--- config.mk ---
export PLATFORM = ihp-sg13g2
export DESIGN_NAME = fwd_hazard_unit
export DESIGN_NICKNAME = d
export VERILOG_FILES = /design/src/rtl/hazard_pkg.sv /design/src/rtl/fwd_priority_select.sv /design/src/rtl/fwd_hazard_unit.sv
export SDC_FILE = /design/constraint.sdc
export NUM_CORES = 1
export LEC_CHECK = 0
export BUFFER_PORTS_ARGS = -buffer_cell sg13g2_buf_4
export CORE_MARGIN = 30
export CORE_UTILIZATION = 30
export DETAILED_ROUTE_END_ITERATION = 12
export PLACE_DENSITY = 0.6
export SETUP_SLACK_MARGIN = 0.1
export SYNTH_ARGS = -nofsm -noshare
export SYNTH_HDL_FRONTEND = slang
export SYNTH_HIERARCHICAL = 1
export SYNTH_SLANG_ARGS = --single-unit
--- constraint.sdc ---
create_clock -name clk -period 2.05 [get_ports clk]
set_input_delay 0.41 -clock clk [delete_from_list [all_inputs] [get_ports clk]]
set_output_delay 0.41 -clock clk [all_outputs]
set_load 0.005 [all_outputs]
--- src/rtl/hazard_pkg.sv ---
// Shared definitions for the forwarding/hazard unit: default parameter values
// and the multiply/divide tracker state encoding.
package hazard_pkg;

    localparam int REG_AW_DEF  = 5;
    localparam int NUM_FWD_DEF = 2;
    localparam int MD_LAT_DEF  = 4;
    localparam int CNT_W_DEF   = 16;

    typedef enum logic {
        MD_IDLE = 1'b0,
        MD_WAIT = 1'b1
    } md_state_e;

endpackage

--- src/rtl/fwd_priority_select.sv ---
// Priority match of one ALU operand against the forwarding sources; the
// youngest (lowest-index) writing source with a non-zero matching rd wins.
module fwd_priority_select
    import hazard_pkg::*;
#(
    parameter int REG_AW  = REG_AW_DEF,
    parameter int NUM_FWD = NUM_FWD_DEF
) (
    input  logic [NUM_FWD-1:0]        src_wr,
    input  logic [NUM_FWD*REG_AW-1:0] src_rd,
    input  logic [REG_AW-1:0]         op_reg,
    output logic [NUM_FWD-1:0]        sel
);

    // Walk oldest to youngest so the youngest match overwrites any older one.
    always_comb begin
        sel = '0;
        for (int i = NUM_FWD - 1; i >= 0; i--) begin
            if (src_wr[i] && (src_rd[i*REG_AW +: REG_AW] != '0) &&
                (src_rd[i*REG_AW +: REG_AW] == op_reg)) begin
                sel = '0;
                sel[NUM_FWD-1-i] = 1'b1;
            end
        end
    end

endmodule

--- src/rtl/fwd_hazard_unit.sv ---
// Operand forwarding select, load-use and multiply/divide interlock, and a
// saturating count of stalled cycles.
module fwd_hazard_unit
    import hazard_pkg::*;
#(
    parameter int REG_AW  = REG_AW_DEF,
    parameter int NUM_FWD = NUM_FWD_DEF,
    parameter int MD_LAT  = MD_LAT_DEF,
    parameter int CNT_W   = CNT_W_DEF
) (
    input  logic                      clk,
    input  logic                      rst_n,
    input  logic [REG_AW-1:0]         ex_rs,
    input  logic [REG_AW-1:0]         ex_rt,
    input  logic [NUM_FWD-1:0]        src_wr,
    input  logic [NUM_FWD*REG_AW-1:0] src_rd,
    input  logic [REG_AW-1:0]         id_rs,
    input  logic [REG_AW-1:0]         id_rt,
    input  logic                      id_uses_rs,
    input  logic                      id_uses_rt,
    input  logic                      ex_mem_read,
    input  logic [REG_AW-1:0]         ex_rd,
    input  logic                      ex_md_start,
    input  logic                      id_md_use,
    input  logic                      stall_cnt_clr,
    output logic [NUM_FWD-1:0]        fwd_a,
    output logic [NUM_FWD-1:0]        fwd_b,
    output logic                      stall,
    output logic                      md_busy,
    output logic [CNT_W-1:0]          stall_cnt
);

    localparam int MDC_W = $clog2(MD_LAT);
    localparam logic [MDC_W-1:0] MD_LOAD = MDC_W'(MD_LAT - 1);

    logic [MDC_W-1:0] md_cnt;
    md_state_e        md_state;
    logic             load_hzd;
    logic             md_stall;

    function automatic logic [CNT_W-1:0] sat_inc(input logic [CNT_W-1:0] v);
        return (&v) ? v : v + CNT_W'(1);
    endfunction

    fwd_priority_select #(.REG_AW(REG_AW), .NUM_FWD(NUM_FWD)) u_sel_a (
        .src_wr (src_wr),
        .src_rd (src_rd),
        .op_reg (ex_rs),
        .sel    (fwd_a)
    );

    fwd_priority_select #(.REG_AW(REG_AW), .NUM_FWD(NUM_FWD)) u_sel_b (
        .src_wr (src_wr),
        .src_rd (src_rd),
        .op_reg (ex_rt),
        .sel    (fwd_b)
    );

    assign load_hzd = ex_mem_read && (ex_rd != '0) &&
                      ((id_uses_rs && (id_rs == ex_rd)) ||
                       (id_uses_rt && (id_rt == ex_rd)));
    assign md_busy  = ex_md_start || (md_cnt != '0);
    assign md_stall = md_busy && id_md_use;
    assign stall    = load_hzd || md_stall;

    // A new issue always restarts the latency window rather than extending it.
    always_ff @(posedge clk or negedge rst_n) begin
        if (!rst_n) begin
            md_cnt   <= '0;
            md_state <= MD_IDLE;
        end else begin
            if (ex_md_start) begin
                md_cnt <= MD_LOAD;
            end else if (md_cnt != '0) begin
                md_cnt <= md_cnt - MDC_W'(1);
            end
            case (md_state)
                MD_IDLE: if (ex_md_start) md_state <= MD_WAIT;
                MD_WAIT: if (!ex_md_start && (md_cnt == MDC_W'(1))) md_state <= MD_IDLE;
            endcase
        end
    end

    always_ff @(posedge clk or negedge rst_n) begin
        if (!rst_n) begin
            stall_cnt <= '0;
        end else if (stall_cnt_clr) begin
            stall_cnt <= '0;
        end else if (stall) begin
            stall_cnt <= sat_inc(stall_cnt);
        end
    end

endmodule

## Word level (Yosys, flattened, before mapping)

Index checks and enable logic that the tools add are counted.

| cells by class | value |
|---|---|
| eq/ne operators | 7 |
| shift-type cells | 0 |
| bitwise gates (word level) | 0 |
| multipliers | 0 |
| add/subtract/negate cells | 2 |
| reduce and logical (&&, ||, !) cells | 22 |
| mux-type cells | 9 |
| div/mod/pow operators | 0 |
| order comparisons | 0 |

Operator list:

| cell | number |
|---|---|
| $mux 16 | 3 |
| $eq 5x5->1 | 6 |
| $add 16x1->16 const B | 1 |
| $reduce_and 16->1 | 1 |
| $reduce_bool 5->1 | 3 |
| $logic_and 1x1->1 | 11 |
| $mux 2 | 4 |
| $reduce_bool 2->1 | 3 |
| $logic_or 1x1->1 | 3 |
| $mux 1 | 2 |
| $ne 2x2->1 const B | 1 |
| $reduce_and 2->1 | 1 |
| $sub 2x1->2 const B | 1 |

| word-level totals | value |
|---|---|
| logic and storage cells | 42 |
| output and inout port bits | 22 |
| bits of input ports | 45 |
| memories kept | 0 |
| RAM bits | 0 |
| register bits after elaboration | 18 |
| latch bits | 0 |
| memory bits (read-only) | 0 |

## Longest topological paths before layout

Gate-level depths: netlist (run 1).

| logic depth | value |
|---|---|
| depth in word-level cells | 7 |
| depth in mapped cells | 7 |
| gate-level depth less buffers | 6 |

## By module

Netlist (run 1), hierarchy kept.

By module, submodules not included:

| module | cells each | seq. area each (um2) | instances | area each (um2) |
|---|---|---|---|---|
| fwd_hazard_unit | 115 | 881.8 | 1 | 1972.2 |
| fwd_priority_select | 20 | 0.0 | 2 | 257.6 |

## Worst setup path after synthesis (run 1)

OpenSTA, ideal clock, no wires.

| timing path | value |
|---|---|
| path type | input to register |
| from | in ex_rd[2] |
| to | reg stall_cnt[12] |
| path buffers | 1 |
| library setup time | 126 ps |
| cell stages on the path | 7 |
| setup slack | 498 ps |
| data arrival time | 1427 ps |
| data required time | 1924 ps |
| cells stage by stage | xor2_1 nor4_2 a221oi_1 or4_2 buf_8 or3_1 a21oi_2 |

| between the ends | value |
|---|---|
| word-level cells in the longest chain between the ends | 7 |
| elaborated cells between the ends (all ways) | 11 |
| those cells by class | eq/ne (2); reduce/logical (9) |

Ends and longest elaborated chain:

| what | RTL line | text |
|---|---|---|
| start, declared | fwd_hazard_unit.sv:22 | `input logic [REG_AW-1:0] ex_rd,` |
| $eq 5x5->1, on equally long branches | fwd_hazard_unit.sv:60, fwd_hazard_unit.sv:61 |  |
| $logic_and 1x1->1, on equally long branches | fwd_hazard_unit.sv:60, fwd_hazard_unit.sv:61 |  |
| $logic_or 1x1->1 | fwd_hazard_unit.sv:60 | `((id_uses_rs && (id_rs == ex_rd)) \|\|` |
| $logic_and 1x1->1 * | fwd_hazard_unit.sv:59 | `assign load_hzd = ex_mem_read && (ex_rd != '0) &&` |
| $logic_or 1x1->1 * | fwd_hazard_unit.sv:64 | `assign stall = load_hzd \|\| md_stall;` |
| $reduce_bool 2->1 (no source line) * | -- |  |
| $reduce_and 2->1 (no source line) * | -- |  |
| end signal, assigned | fwd_hazard_unit.sv:90 | `stall_cnt <= sat_inc(stall_cnt);` |
| end, declared | fwd_hazard_unit.sv:30 | `output logic [CNT_W-1:0] stall_cnt` |

Mark *: on every way between the ends. The rest lies on a longest branch, timed or not.
A chain may end at the register's enable or synchronous reset.

## Worst setup path in the final report (run 1)

| timing path | value |
|---|---|
| from | in ex_rd[4] |
| to | out stall |

| between the ends | value |
|---|---|
| word-level cells in the longest chain between the ends | 5 |
| elaborated cells between the ends (all ways) | 9 |
| those cells by class | eq/ne (2); reduce/logical (7) |

Ends and longest elaborated chain:

| what | RTL line | text |
|---|---|---|
| $eq 5x5->1, on equally long branches | fwd_hazard_unit.sv:60, fwd_hazard_unit.sv:61 |  |
| $logic_and 1x1->1, on equally long branches | fwd_hazard_unit.sv:60, fwd_hazard_unit.sv:61 |  |
| $logic_or 1x1->1 | fwd_hazard_unit.sv:60 |  |
| $logic_and 1x1->1 * | fwd_hazard_unit.sv:59 |  |
| $logic_or 1x1->1 * | fwd_hazard_unit.sv:64 |  |
| end, declared | fwd_hazard_unit.sv:28 | `output logic stall,` |

Marks and branches as above.

==> impl_metrics.csv, run 1 <==
group,metric,value,unit
status,outcome,"finished, final reports clean",
final_layout,layout.nets,276,
global_route,grt_max_degree,9,
worst_setup_path,crit_top_cell,"buf_4",
route,drt-initial-drc-count,59,
route,drt_first_pass_iters,4,
sta,clock.fmax,585,MHz
sta,rsz0062_at_grt,"false",
global_route,antenna_found_initial,0,
sta,finalCriticalPeriod,1.71,ns
worst_setup_path,crit_type,"in2out",
worst_hold_path,holdCritStartpoint,"md_cnt[0]",
final_layout,syn2layout_area_growth,41.9,%
clock_tree,clock_sinks,18,
route,drc,0,
sta,slew_viol_final,0,
worst_setup_path,end_kind,"primary output",
route,route.metal4.wl,39,microns
clock_tree,cts.path.max_buffers,2,
job,drv_cap,0,
worst_hold_path,hold_end,"md_cnt[1]",
floorplan,die_w,151,microns
route,vias,1283,
power_and_ir_drop,p_leak,317,nW
route,via_per_inst,5.55,
global_route,grt_first_pass_wirelength,9340,microns
sta,drv_fanout,0,
worst_setup_path,slowest_stage,"o21ai_1",
clock_tree,cts_tree,"done",
floorplan,dieHeight,151,microns
clock_tree,clk_latency,0.19,ns
route,wirelength,6490,microns
clock_tree,cts_resized,0,
yosys,synthDistinctLibCells,29,
clock_tree,numCtsBuffers,5,
sta,period_share,83.4,%
power_and_ir_drop,ir_worst_vdd,0.00118,V
global_route,grt_pass1_vias,1311,
worst_setup_path,regToRegEndpoint,"stall_cnt[10]",
route,post_drt_wl_per_cell,28.1,microns
route,wl_metal3,2100,microns
yosys,synthCells,155,
sta,setup_viol,0,
clock_tree,postCtsSetupRepairBufs,0,
worst_setup_path,path_max_fanout,6,
worst_setup_path,crit_required,1.64,ns
final_layout,layout-drive-gt1-share,39.0,%
yosys,syn_area,2490,sq um
final_layout,stdcell_count,231,
yosys,synth_seq_cells,18,
worst_setup_path,cp_top_family,"compound AO/OA/AOI/OAI gates",
placement,dpl.cell_count,224,
placement,port_buffers,66,
sta,fin_setup_tns,0,ns
floorplan,initial_core_util,30.2,%
yosys,synth.avg_cell_area,16.0,sq um
final_layout,n_fill_cell,509,
worst_setup_path,reg2regPathDepth,7,
floorplan,core-area,8230,sq um
final_layout,stdcell_area,3530,sq um
worst_setup_path,crit_path_max_incr_delay,0.26,ns
route,antenna_left,0,
clock_tree,path_clk_slew,0.04,ns
worst_hold_path,whs_path_depth,1,
worst_setup_path,crit_chain,"buf_4, xor2_1, nor4_2, a22oi_1, o21ai_1, buf_4",
floorplan,ios,67,
yosys,syn-num-nets,200,
yosys,synth-seq-area-share,35.4,%
floorplan,die_area,22800,sq um
floorplan,std_cell_rows,24,
sta,tightest_slew,0.391,ns
clock_tree,cts_hold_buf,0,
final_layout,utilization,42.9,%
worst_setup_path,crit_buf_inv,2,
worst_setup_path,r2r_slack,0.51,ns
global_route,gr-usage-all-layers,3.93,%
placement,dpl.hpwl,5780,microns
route,metal2_length,4350,microns
sta,skew,0.00333,ns
worst_hold_path,min_path_type,"reg2reg",
yosys,yosysWarnings,5,
worst_setup_path,critPathArrivalTime,1.30,ns
placement,placed_cell_area,3450,sq um
final_layout,insertedDiodeCount,0,
clock_tree,htreeDepth,2,
worst_setup_path,worst_setup_path_start_kind,"primary input",
placement,place.gp.congestion,0.516,
sta,report.final.hold_viol_count,0,
worst_setup_path,r2r_start,"stall_cnt[7]",
sta,slew_headroom,84.4,%
global_route,grt-ovfl-total,0,
floorplan,n_tap_cell,0,
clock_tree,ctsRootBufferMaster,"buf_4",
power_and_ir_drop,p_per_area,224,nW/um^2
==> placed cells by master, fill, tap and decap left out <==
master	count
nand4_1	2
and4_2	1
nand2b_1	1
nand3_1	8
xnor2_1	12
nor3_2	4
nor2b_1	1
nand2_1	8
a21oi_2	3
or2_1	2
a221oi_1	2
or4_2	2
a22oi_1	1
dfrbpq_1	18
buf_1	4
and2_1	3
nor2_1	6
buf_2	1
nor4_1	6
or3_2	3
xor2_1	20
nor4_2	5
nor3_1	8
a21oi_1	8
and4_1	5
or3_1	3
buf_4	71
o21ai_1	10
a21o_1	3
inv_1	10
==> worst max-delay path by stage <==
stage | start | endpoint | slack (ns) | cells after the start
4_1_cts | ex_rd[2] | stall | 0.33 | 6
3_5_place_dp | ex_rd[2] | stall_cnt[8] | 0.22 | 8
2_1_floorplan | ex_rd[2] | stall_cnt[12] | 0.50 | 7
3_3_place_gp | ex_rd[2] | stall_cnt[8] | 0.26 | 8
5_1_grt | ex_rd[2] | stall | 0.26 | 6
6_report | ex_rd[4] | stall | 0.34 | 6
==> registers in the layout, summed over array words and instances, names as in the netlist <==
signal / count
stall_cnt: 16
md_cnt: 2
==> stage by stage <==
step / power, mW / hold WS (ns) / setup slack, ns
floorplan: 0.542 / 0.292 / 0.498
detailed placement: 0.626 / 0.311 / 0.222
global placement: 0.625 / 0.308 / 0.258
global route: 0.821 / 0.339 / 0.263
finish: 0.792 / 0.322 / 0.340
CTS: 0.799 / 0.322 / 0.332
==> cell families after synthesis <==
kind of cell | count (synthesis) | share of synthesized area [%]
AO/OA/AOI/OAI | 27 | 11.5
AND/OR/NAND/NOR | 68 | 31.1
buffers and inverters | 10 | 3.28
flip-flops | 18 | 35.4
XOR/XNOR | 32 | 18.7
==> synthesized netlist by cell type (all sizes together) <==
library cell  count  area share [%]
a21o              3             1.5
a21oi            11             4.7
a221oi            2             1.2
a22oi             1            0.44
and2              3             1.1
and4              6             3.6
buf               1            0.95
dfrbpq           18              35
dlygate4sd2       1            0.58
inv               8             1.8
nand2             8             2.3
nand2b            1            0.36
nand3             8             2.9
nand4             2            0.88
nor2              6             1.8
nor2b             1            0.36
nor3             12             5.5
nor4             11             7.0
o21ai            10             3.6
or2               2            0.73
or3               6             3.3
or4               2             1.3
xnor2            12             7.0
xor2             20              12
==> cell type report <==
type                       instances  area [sq um]  area share, %
inverter                           8          43.5           1.23
multi-input combinational        127          1520           43.2
timing repair buffer              71           996           28.2
sequential                        18           882           25.0
clock buffer                       5          72.6           2.06
clock inverter                     2          10.9          0.308
==> layer usage <==
layer	share of wire, %	vias up	track usage (%)
Metal5	0	-	0
Metal4	0.60	0	0
Metal3	32	13	4.72
Metal2	67	541	11.9
Metal1	-	729	-
==> power breakdown <==
part | internal [mW] | switching, mW | total (mW)
logic | 0.0777 | 0.0554 | 0.133
registers | 0.481 | 0.00531 | 0.486
clock network | 0.0924 | 0.0801 | 0.173
(Power assumes the default switching activity.)
==> run 2: changes to the inputs <==
--- a/config.mk
+++ b/config.mk
@@ -9,7 +9,7 @@
 export CORE_MARGIN = 30
 export CORE_UTILIZATION = 30
 export DETAILED_ROUTE_END_ITERATION = 12
-export PLACE_DENSITY = 0.6
+export PLACE_DENSITY = 0.62
 export SETUP_SLACK_MARGIN = 0.1
 export SYNTH_ARGS = -nofsm -noshare
 export SYNTH_HDL_FRONTEND = slang
==> constraint.sdc (replaced) <==
create_clock -name clk -period 1.4 [get_ports clk]
set_input_delay 0.28 -clock clk [delete_from_list [all_inputs] [get_ports clk]]
set_output_delay 0.28 -clock clk [all_outputs]
set_load 0.005 [all_outputs]
==> run 2 against run 1 <==
Sequential cell count unchanged. Via count increased by 9.7%. Register-to-register slack got worse by 0.38 ns. Die area unchanged. Clock skew decreased by 0.00099 ns. Clock power grew 49%. Global-route usage grew 0.26 points. Combinational power grew 65%. Final cell count up 9.5%. Hold slack worse by 0.094 ns. Critical endpoint unchanged. Largest cell class unchanged. Largest power group unchanged.
==> impl_metrics.csv, run 2 (same netlist as run 1, synthesis figures left out) <==
group,metric,value,unit
sta,setup_viol,0,
power_and_ir_drop,pwr-share-seq,59.7,%
final_layout,layout.nets,298,
sta,drv_fanout,0,
final_layout,insertedDiodeCount,0,
clock_tree,htreeDepth,2,
final_layout,syn2layout_area_growth,53.8,%
clock_tree,cts_tree,"done",
placement,place.gp.congestion,0.572,
final_layout,n_fill_cell,498,
global_route,grt_pass1_vias,1454,
status,outcome,"finished, final reports clean",
worst_setup_path,critPathArrivalTime,1.00,ns
floorplan,initial_core_util,30.2,%
sta,skew,0.00234,ns
final_layout,top_register,"stall_cnt",
placement,dpl.cell_count,241,
route,wl_metal3,2790,microns
global_route,grt-ovfl-total,0,
floorplan,n_tap_cell,0,
power_and_ir_drop,switching_share,18.2,%
global_route,gr-usage-all-layers,4.19,%
worst_setup_path,worst_setup_path_start_kind,"primary input",
final_layout,reg_top3,"stall_cnt x16, md_cnt x2",
placement,port_buffers,66,
worst_setup_path,end_kind,"primary output",
sta,rsz0062_at_grt,"true",
worst_setup_path,crit_required,1.12,ns
floorplan,ios,67,
power_and_ir_drop,p_per_area,310,nW/um^2
clock_tree,cts.path.max_buffers,2,
final_layout,layout-drive-gt1-share,41.1,%
power_and_ir_drop,ir_worst_vdd,0.00200,V
power_and_ir_drop,p_int,0.969,mW
route,metal2_length,3910,microns
power_and_ir_drop,power.switching,0.216,mW
clock_tree,clk_latency,0.19,ns
route,drt_first_pass_iters,4,
floorplan,die_area,22800,sq um
power_and_ir_drop,comb_power_share,18.5,%
sta,slew_headroom,91.0,%
power_and_ir_drop,power,1.19,mW
route,vias,1407,
route,drc,0,
global_route,grt_first_pass_wirelength,10200,microns
clock_tree,path_clk_slew,0.04,ns
final_layout,largest_reg_flops,16,
floorplan,dieHeight,151,microns
clock_tree,clock_sinks,18,
final_layout,layout_common_cells,"buf_4 (68), xor2_1 (20), buf_1 (19), dfrbpq_1 (16), xnor2_1 (12)",
final_layout,stdcell_count,253,
route,wirelength,6830,microns
worst_setup_path,path_max_fanout,3,
route,antenna_left,0,
global_route,grt_max_degree,9,
floorplan,die_w,151,microns
sta,finalCriticalPeriod,1.28,ns
sta,report.final.hold_viol_count,0,
sta,period_share,91.1,%
power_and_ir_drop,clkPwrFrac,21.8,%
power_and_ir_drop,p_leak,304,nW
sta,slew_viol_final,0,
sta,tightest_slew,0.227,ns
route,via_per_inst,5.56,
clock_tree,ctsRootBufferMaster,"buf_4",
route,post_drt_wl_per_cell,27.0,microns
floorplan,core-area,8230,sq um
clock_tree,numCtsBuffers,5,
route,drt-initial-drc-count,62,
job,drv_cap,0,
placement,dpl.hpwl,5870,microns
route,route.metal4.wl,129,microns
worst_hold_path,min_path_type,"in2reg",
floorplan,std_cell_rows,24,
final_layout,seqCellArea,885,sq um
worst_setup_path,crit_type,"in2out",
sta,clock.fmax,784,MHz
global_route,antenna_found_initial,0,
final_layout,multi_input_area,1570,sq um
final_layout,layout_commonest_cell,"buf_4",
[run 2: stage by stage]
stage	hold WS, ns	setup slack [ns]	util (%)	setup TNS (ns)	cell area, sq um
floorplan	0.292	0.0167	-	0	2490
global placement	0.309	-0.0505	43.5	-0.259	3580
detailed placement	0.309	-0.0583	43.5	-0.425	3580
CTS	0.226	0.0936	44.8	0	3690
global route	0.218	0.0496	46.5	0	3820
finish	0.227	0.125	46.5	0	3820
[run 2: layout make-up]
cell class                 count  area share (%)
inverter                       8            1.14
clock inverter                 2           0.285
timing repair buffer          93            32.6
multi-input combinational    127            40.9
sequential                    18            23.1
clock buffer                   5            1.90
[run 2: worst max-delay path, stage by stage]
cell	delay, ns
buf_16	0.06
xor2_1	0.11
nor4_2	0.17
a22oi_1	0.11
o21ai_1	0.10
buf_2	0.10
buf_8	0.07
[run 2: final timing paths]
path,endpoint,slack [ns],cells after the start,from
min,stall_cnt[9],0.23,2,stall_cnt_clr
min reg2reg,md_cnt[1],0.32,1,md_cnt[0]
max in group asynchronous,stall_cnt[1],0.84,2,rst_n
max,stall,0.12,7,ex_rd[4]
min in group asynchronous,stall_cnt[11],0.27,1,rst_n
max reg2reg,stall_cnt[7],0.13,6,stall_cnt[2]
[run 2: timing repair]
action / CTS / global route
gates cloned: 0 / 0
setup buffers: 2 / 3
resized for setup: 3 / 14
hold buffers: 0 / 0
endpoints found under the setup margin: 15 / 14
pin swaps: 5 / 16
[run 2: power groups by stage]
| stage | clock network, mW | registers (mW) | logic (mW) |
|---|---|---|---|
| final | 0.258 | 0.707 | 0.220 |
| after global routing | 0.286 | 0.707 | 0.239 |
| after detailed placement | 0 | 0.715 | 0.209 |
| after global placement | 0 | 0.715 | 0.208 |
| after floorplan | 0 | 0.718 | 0.0756 |
| after CTS | 0.267 | 0.707 | 0.211 |
[run 2: per-layer routing]
layer | global-route usage, % | part of all wire, % | vias up
Metal1 | - | - | 779
Metal4 | 0 | 1.9 | 0
Metal3 | 6.19 | 41 | 29
Metal2 | 11.2 | 57 | 599
Metal5 | 0 | 0 | -
==> run 3: changes to the inputs <==
--- a/config.mk
+++ b/config.mk
@@ -6,10 +6,12 @@
 export NUM_CORES = 1
 export LEC_CHECK = 0
 export BUFFER_PORTS_ARGS = -buffer_cell sg13g2_buf_4
+export CELL_PAD_IN_SITES_DETAIL_PLACEMENT = 1
+export CELL_PAD_IN_SITES_GLOBAL_PLACEMENT = 1
 export CORE_MARGIN = 30
 export CORE_UTILIZATION = 30
 export DETAILED_ROUTE_END_ITERATION = 12
-export PLACE_DENSITY = 0.62
+export PLACE_DENSITY = 0.77
 export SETUP_SLACK_MARGIN = 0.1
 export SYNTH_ARGS = -nofsm -noshare
 export SYNTH_HDL_FRONTEND = slang
==> run 3 against run 2 <==
Core utilization barely moved. Clock-buffer cell count unchanged. Clock skew increased by 0.00097 ns. Critical path depth is the same. First-iteration DRC count fell by 37%. Largest cell class unchanged. Highest routed layer unchanged.
==> impl_metrics.csv, run 3 (same netlist as run 1, synthesis figures left out) <==
group,metric,value,unit
route,antenna_left,0,
clock_tree,numCtsBuffers,5,
route,drt_first_pass_iters,4,
placement,place.gp.congestion,0.571,
worst_setup_path,critPathArrivalTime,1.03,ns
sta,setup_slack,0.0938,ns
route,top_layer,"Metal4",
worst_setup_path,worst_setup_path_start_kind,"primary input",
floorplan,die_area,22800,sq um
route,via_per_inst,5.43,
clock_tree,cts_hold_buf,0,
global_route,grt_first_pass_wirelength,10900,microns
placement,dpl.hpwl,6380,microns
floorplan,n_tap_cell,0,
job,drv_cap,0,
clock_tree,cts_tree,"done",
final_layout,layout_commonest_cell,"buf_4",
final_layout,top_register,"stall_cnt",
global_route,gr-usage-all-layers,4.51,%
floorplan,ios,67,
global_route,grt-ovfl-total,0,
clock_tree,cts.path.max_buffers,2,
sta,setup_viol,0,
worst_hold_path,min_path_type,"in2reg",
route,post_drt_wl_per_cell,29.2,microns
sta,fin_setup_tns,0,ns
clock_tree,path_clk_slew,0.04,ns
clock_tree,clock_sinks,18,
placement,dp_slack,-0.0729,ns
worst_setup_path,path_max_fanout,2,
sta,slew_viol_final,0,
status,outcome,"finished, final reports clean",
worst_setup_path,cp_top_family,"buffers and inverters",
floorplan,core-area,8230,sq um
route,vias,1375,
final_layout,syn2layout_area_growth,53.6,%
sta,period_share,93.3,%
floorplan,initial_core_util,30.2,%
floorplan,die_w,151,microns
sta,drv_fanout,0,
worst_setup_path,end_kind,"primary output",
final_layout,layout_common_cells,"buf_4 (67), buf_1 (22), xor2_1 (20), dfrbpq_1 (18), xnor2_1 (12)",
clock_tree,ctsRootBufferMaster,"buf_4",
worst_setup_path,crit_type,"in2out",
clock_tree,htreeDepth,2,
final_layout,reg_top3,"stall_cnt x16, md_cnt x2",
sta,slew_headroom,91.3,%
final_layout,layout.nets,298,
power_and_ir_drop,ir_worst_vdd,0.00492,V
floorplan,dieHeight,151,microns
sta,rsz0062_at_grt,"true",
global_route,grt_max_degree,9,
worst_setup_path,crit_top_cell,"buf_8",
worst_setup_path,crit_required,1.12,ns
final_layout,n_fill_cell,576,
sta,tightest_slew,0.217,ns
route,route.metal4.wl,28,microns
worst_setup_path,crit_chain,"buf_8, xor2_1, nor4_2, a22oi_1, o21ai_1, buf_4, buf_8",
floorplan,std_cell_rows,24,
power_and_ir_drop,p_per_area,311,nW/um^2
global_route,grt_pass1_vias,1572,
final_layout,layout-drive-gt1-share,38.7,%
final_layout,insertedDiodeCount,0,
placement,dpl.cell_count,242,
placement,port_buffers,66,
sta,clock.fmax,766,MHz
route,wl_metal3,2770,microns
worst_setup_path,slowest_stage,"nor4_2",
sta,skew,0.00331,ns
route,drt-initial-drc-count,39,
worst_setup_path,crit_path_max_incr_delay,0.17,ns
route,metal2_length,4580,microns
route,drc,0,
sta,report.final.hold_viol_count,0,
global_route,antenna_found_initial,0,
final_layout,largest_reg_flops,16,
sta,finalCriticalPeriod,1.31,ns
final_layout,utilization,46.4,%
power_and_ir_drop,p_leak,279,nW
route,wirelength,7380,microns
worst_setup_path,crit_buf_inv,3,
clock_tree,clk_latency,0.19,ns
final_layout,stdcell_count,253,
run 3: changes by cell type in the layout (fill, tap and decap cells not counted), moves of 2 or more:
cell,before,now
dfrbpq_2,2,0
a21oi_2,4,6
nor4_1,4,6
buf_1,19,22
nor4_2,7,5
buf_8,4,6
buf_2,6,2
a21oi_1,7,5
dfrbpq_1,16,18
run 3: worst paths after layout:
| kind | startpoint | endpoint | slack [ns] | cells past startpoint |
|---|---|---|---|---|
| worst max-delay path | id_rs[2] | stall | 0.09 | 7 |
| worst min-delay path | stall_cnt_clr | stall_cnt[8] | 0.24 | 2 |
| worst max register to register | stall_cnt[1] | stall_cnt[7] | 0.12 | 6 |
| worst min register to register | md_cnt[0] | md_cnt[1] | 0.32 | 1 |
| max in group asynchronous | rst_n | md_cnt[1] | 0.83 | 2 |
| min in group asynchronous | rst_n | stall_cnt[8] | 0.28 | 1 |
run 3: timing repair:
action                                  4_1_cts  5_1_grt
endpoints found under the setup margin        8       15
resized for setup                             1       12
pin swaps                                     5       11
setup buffers                                 2        2
run 3: worst register-to-register path, stage by stage (launching register included):
cell and delay (ns):
dfrbpq_1 0.19, and4_2 0.19, nand3_1 0.13, or4_2 0.31, buf_8 0.10, or3_2 0.16
a21oi_2 0.07
run 3: final cells by class:
cell class	count	area (sq um)	area share [%]
clock buffers	5	72.6	1.90
flip-flops and latches	18	882	23.1
clock inverters	2	10.9	0.285
repair buffers	93	1260	33.1
multi-input cells	127	1550	40.5
inverters	8	43.5	1.14
run 3: per-layer routing:
layer,global-route usage (%),vias up
Metal2,12.8,596
Metal1,-,775
Metal3,6.06,4
Metal4,0,0
Metal5,0,-
run 3: where the power goes:
group	switching, mW	total (mW)	internal (mW)
Sequential	0.00359	0.707	0.704
Clock	0.125	0.261	0.135
Combinational	0.0907	0.223	0.132
run 3: per-stage QoR:
stage	cell area, sq um	power [mW]	hold WS (ns)
2_1_floorplan	2490	0.794	0.292
3_3_place_gp	3590	0.923	0.309
3_5_place_dp	3590	0.927	0.313
4_1_cts	3700	1.19	0.232
5_1_grt	3820	1.24	0.235
6_report	3820	1.19	0.243
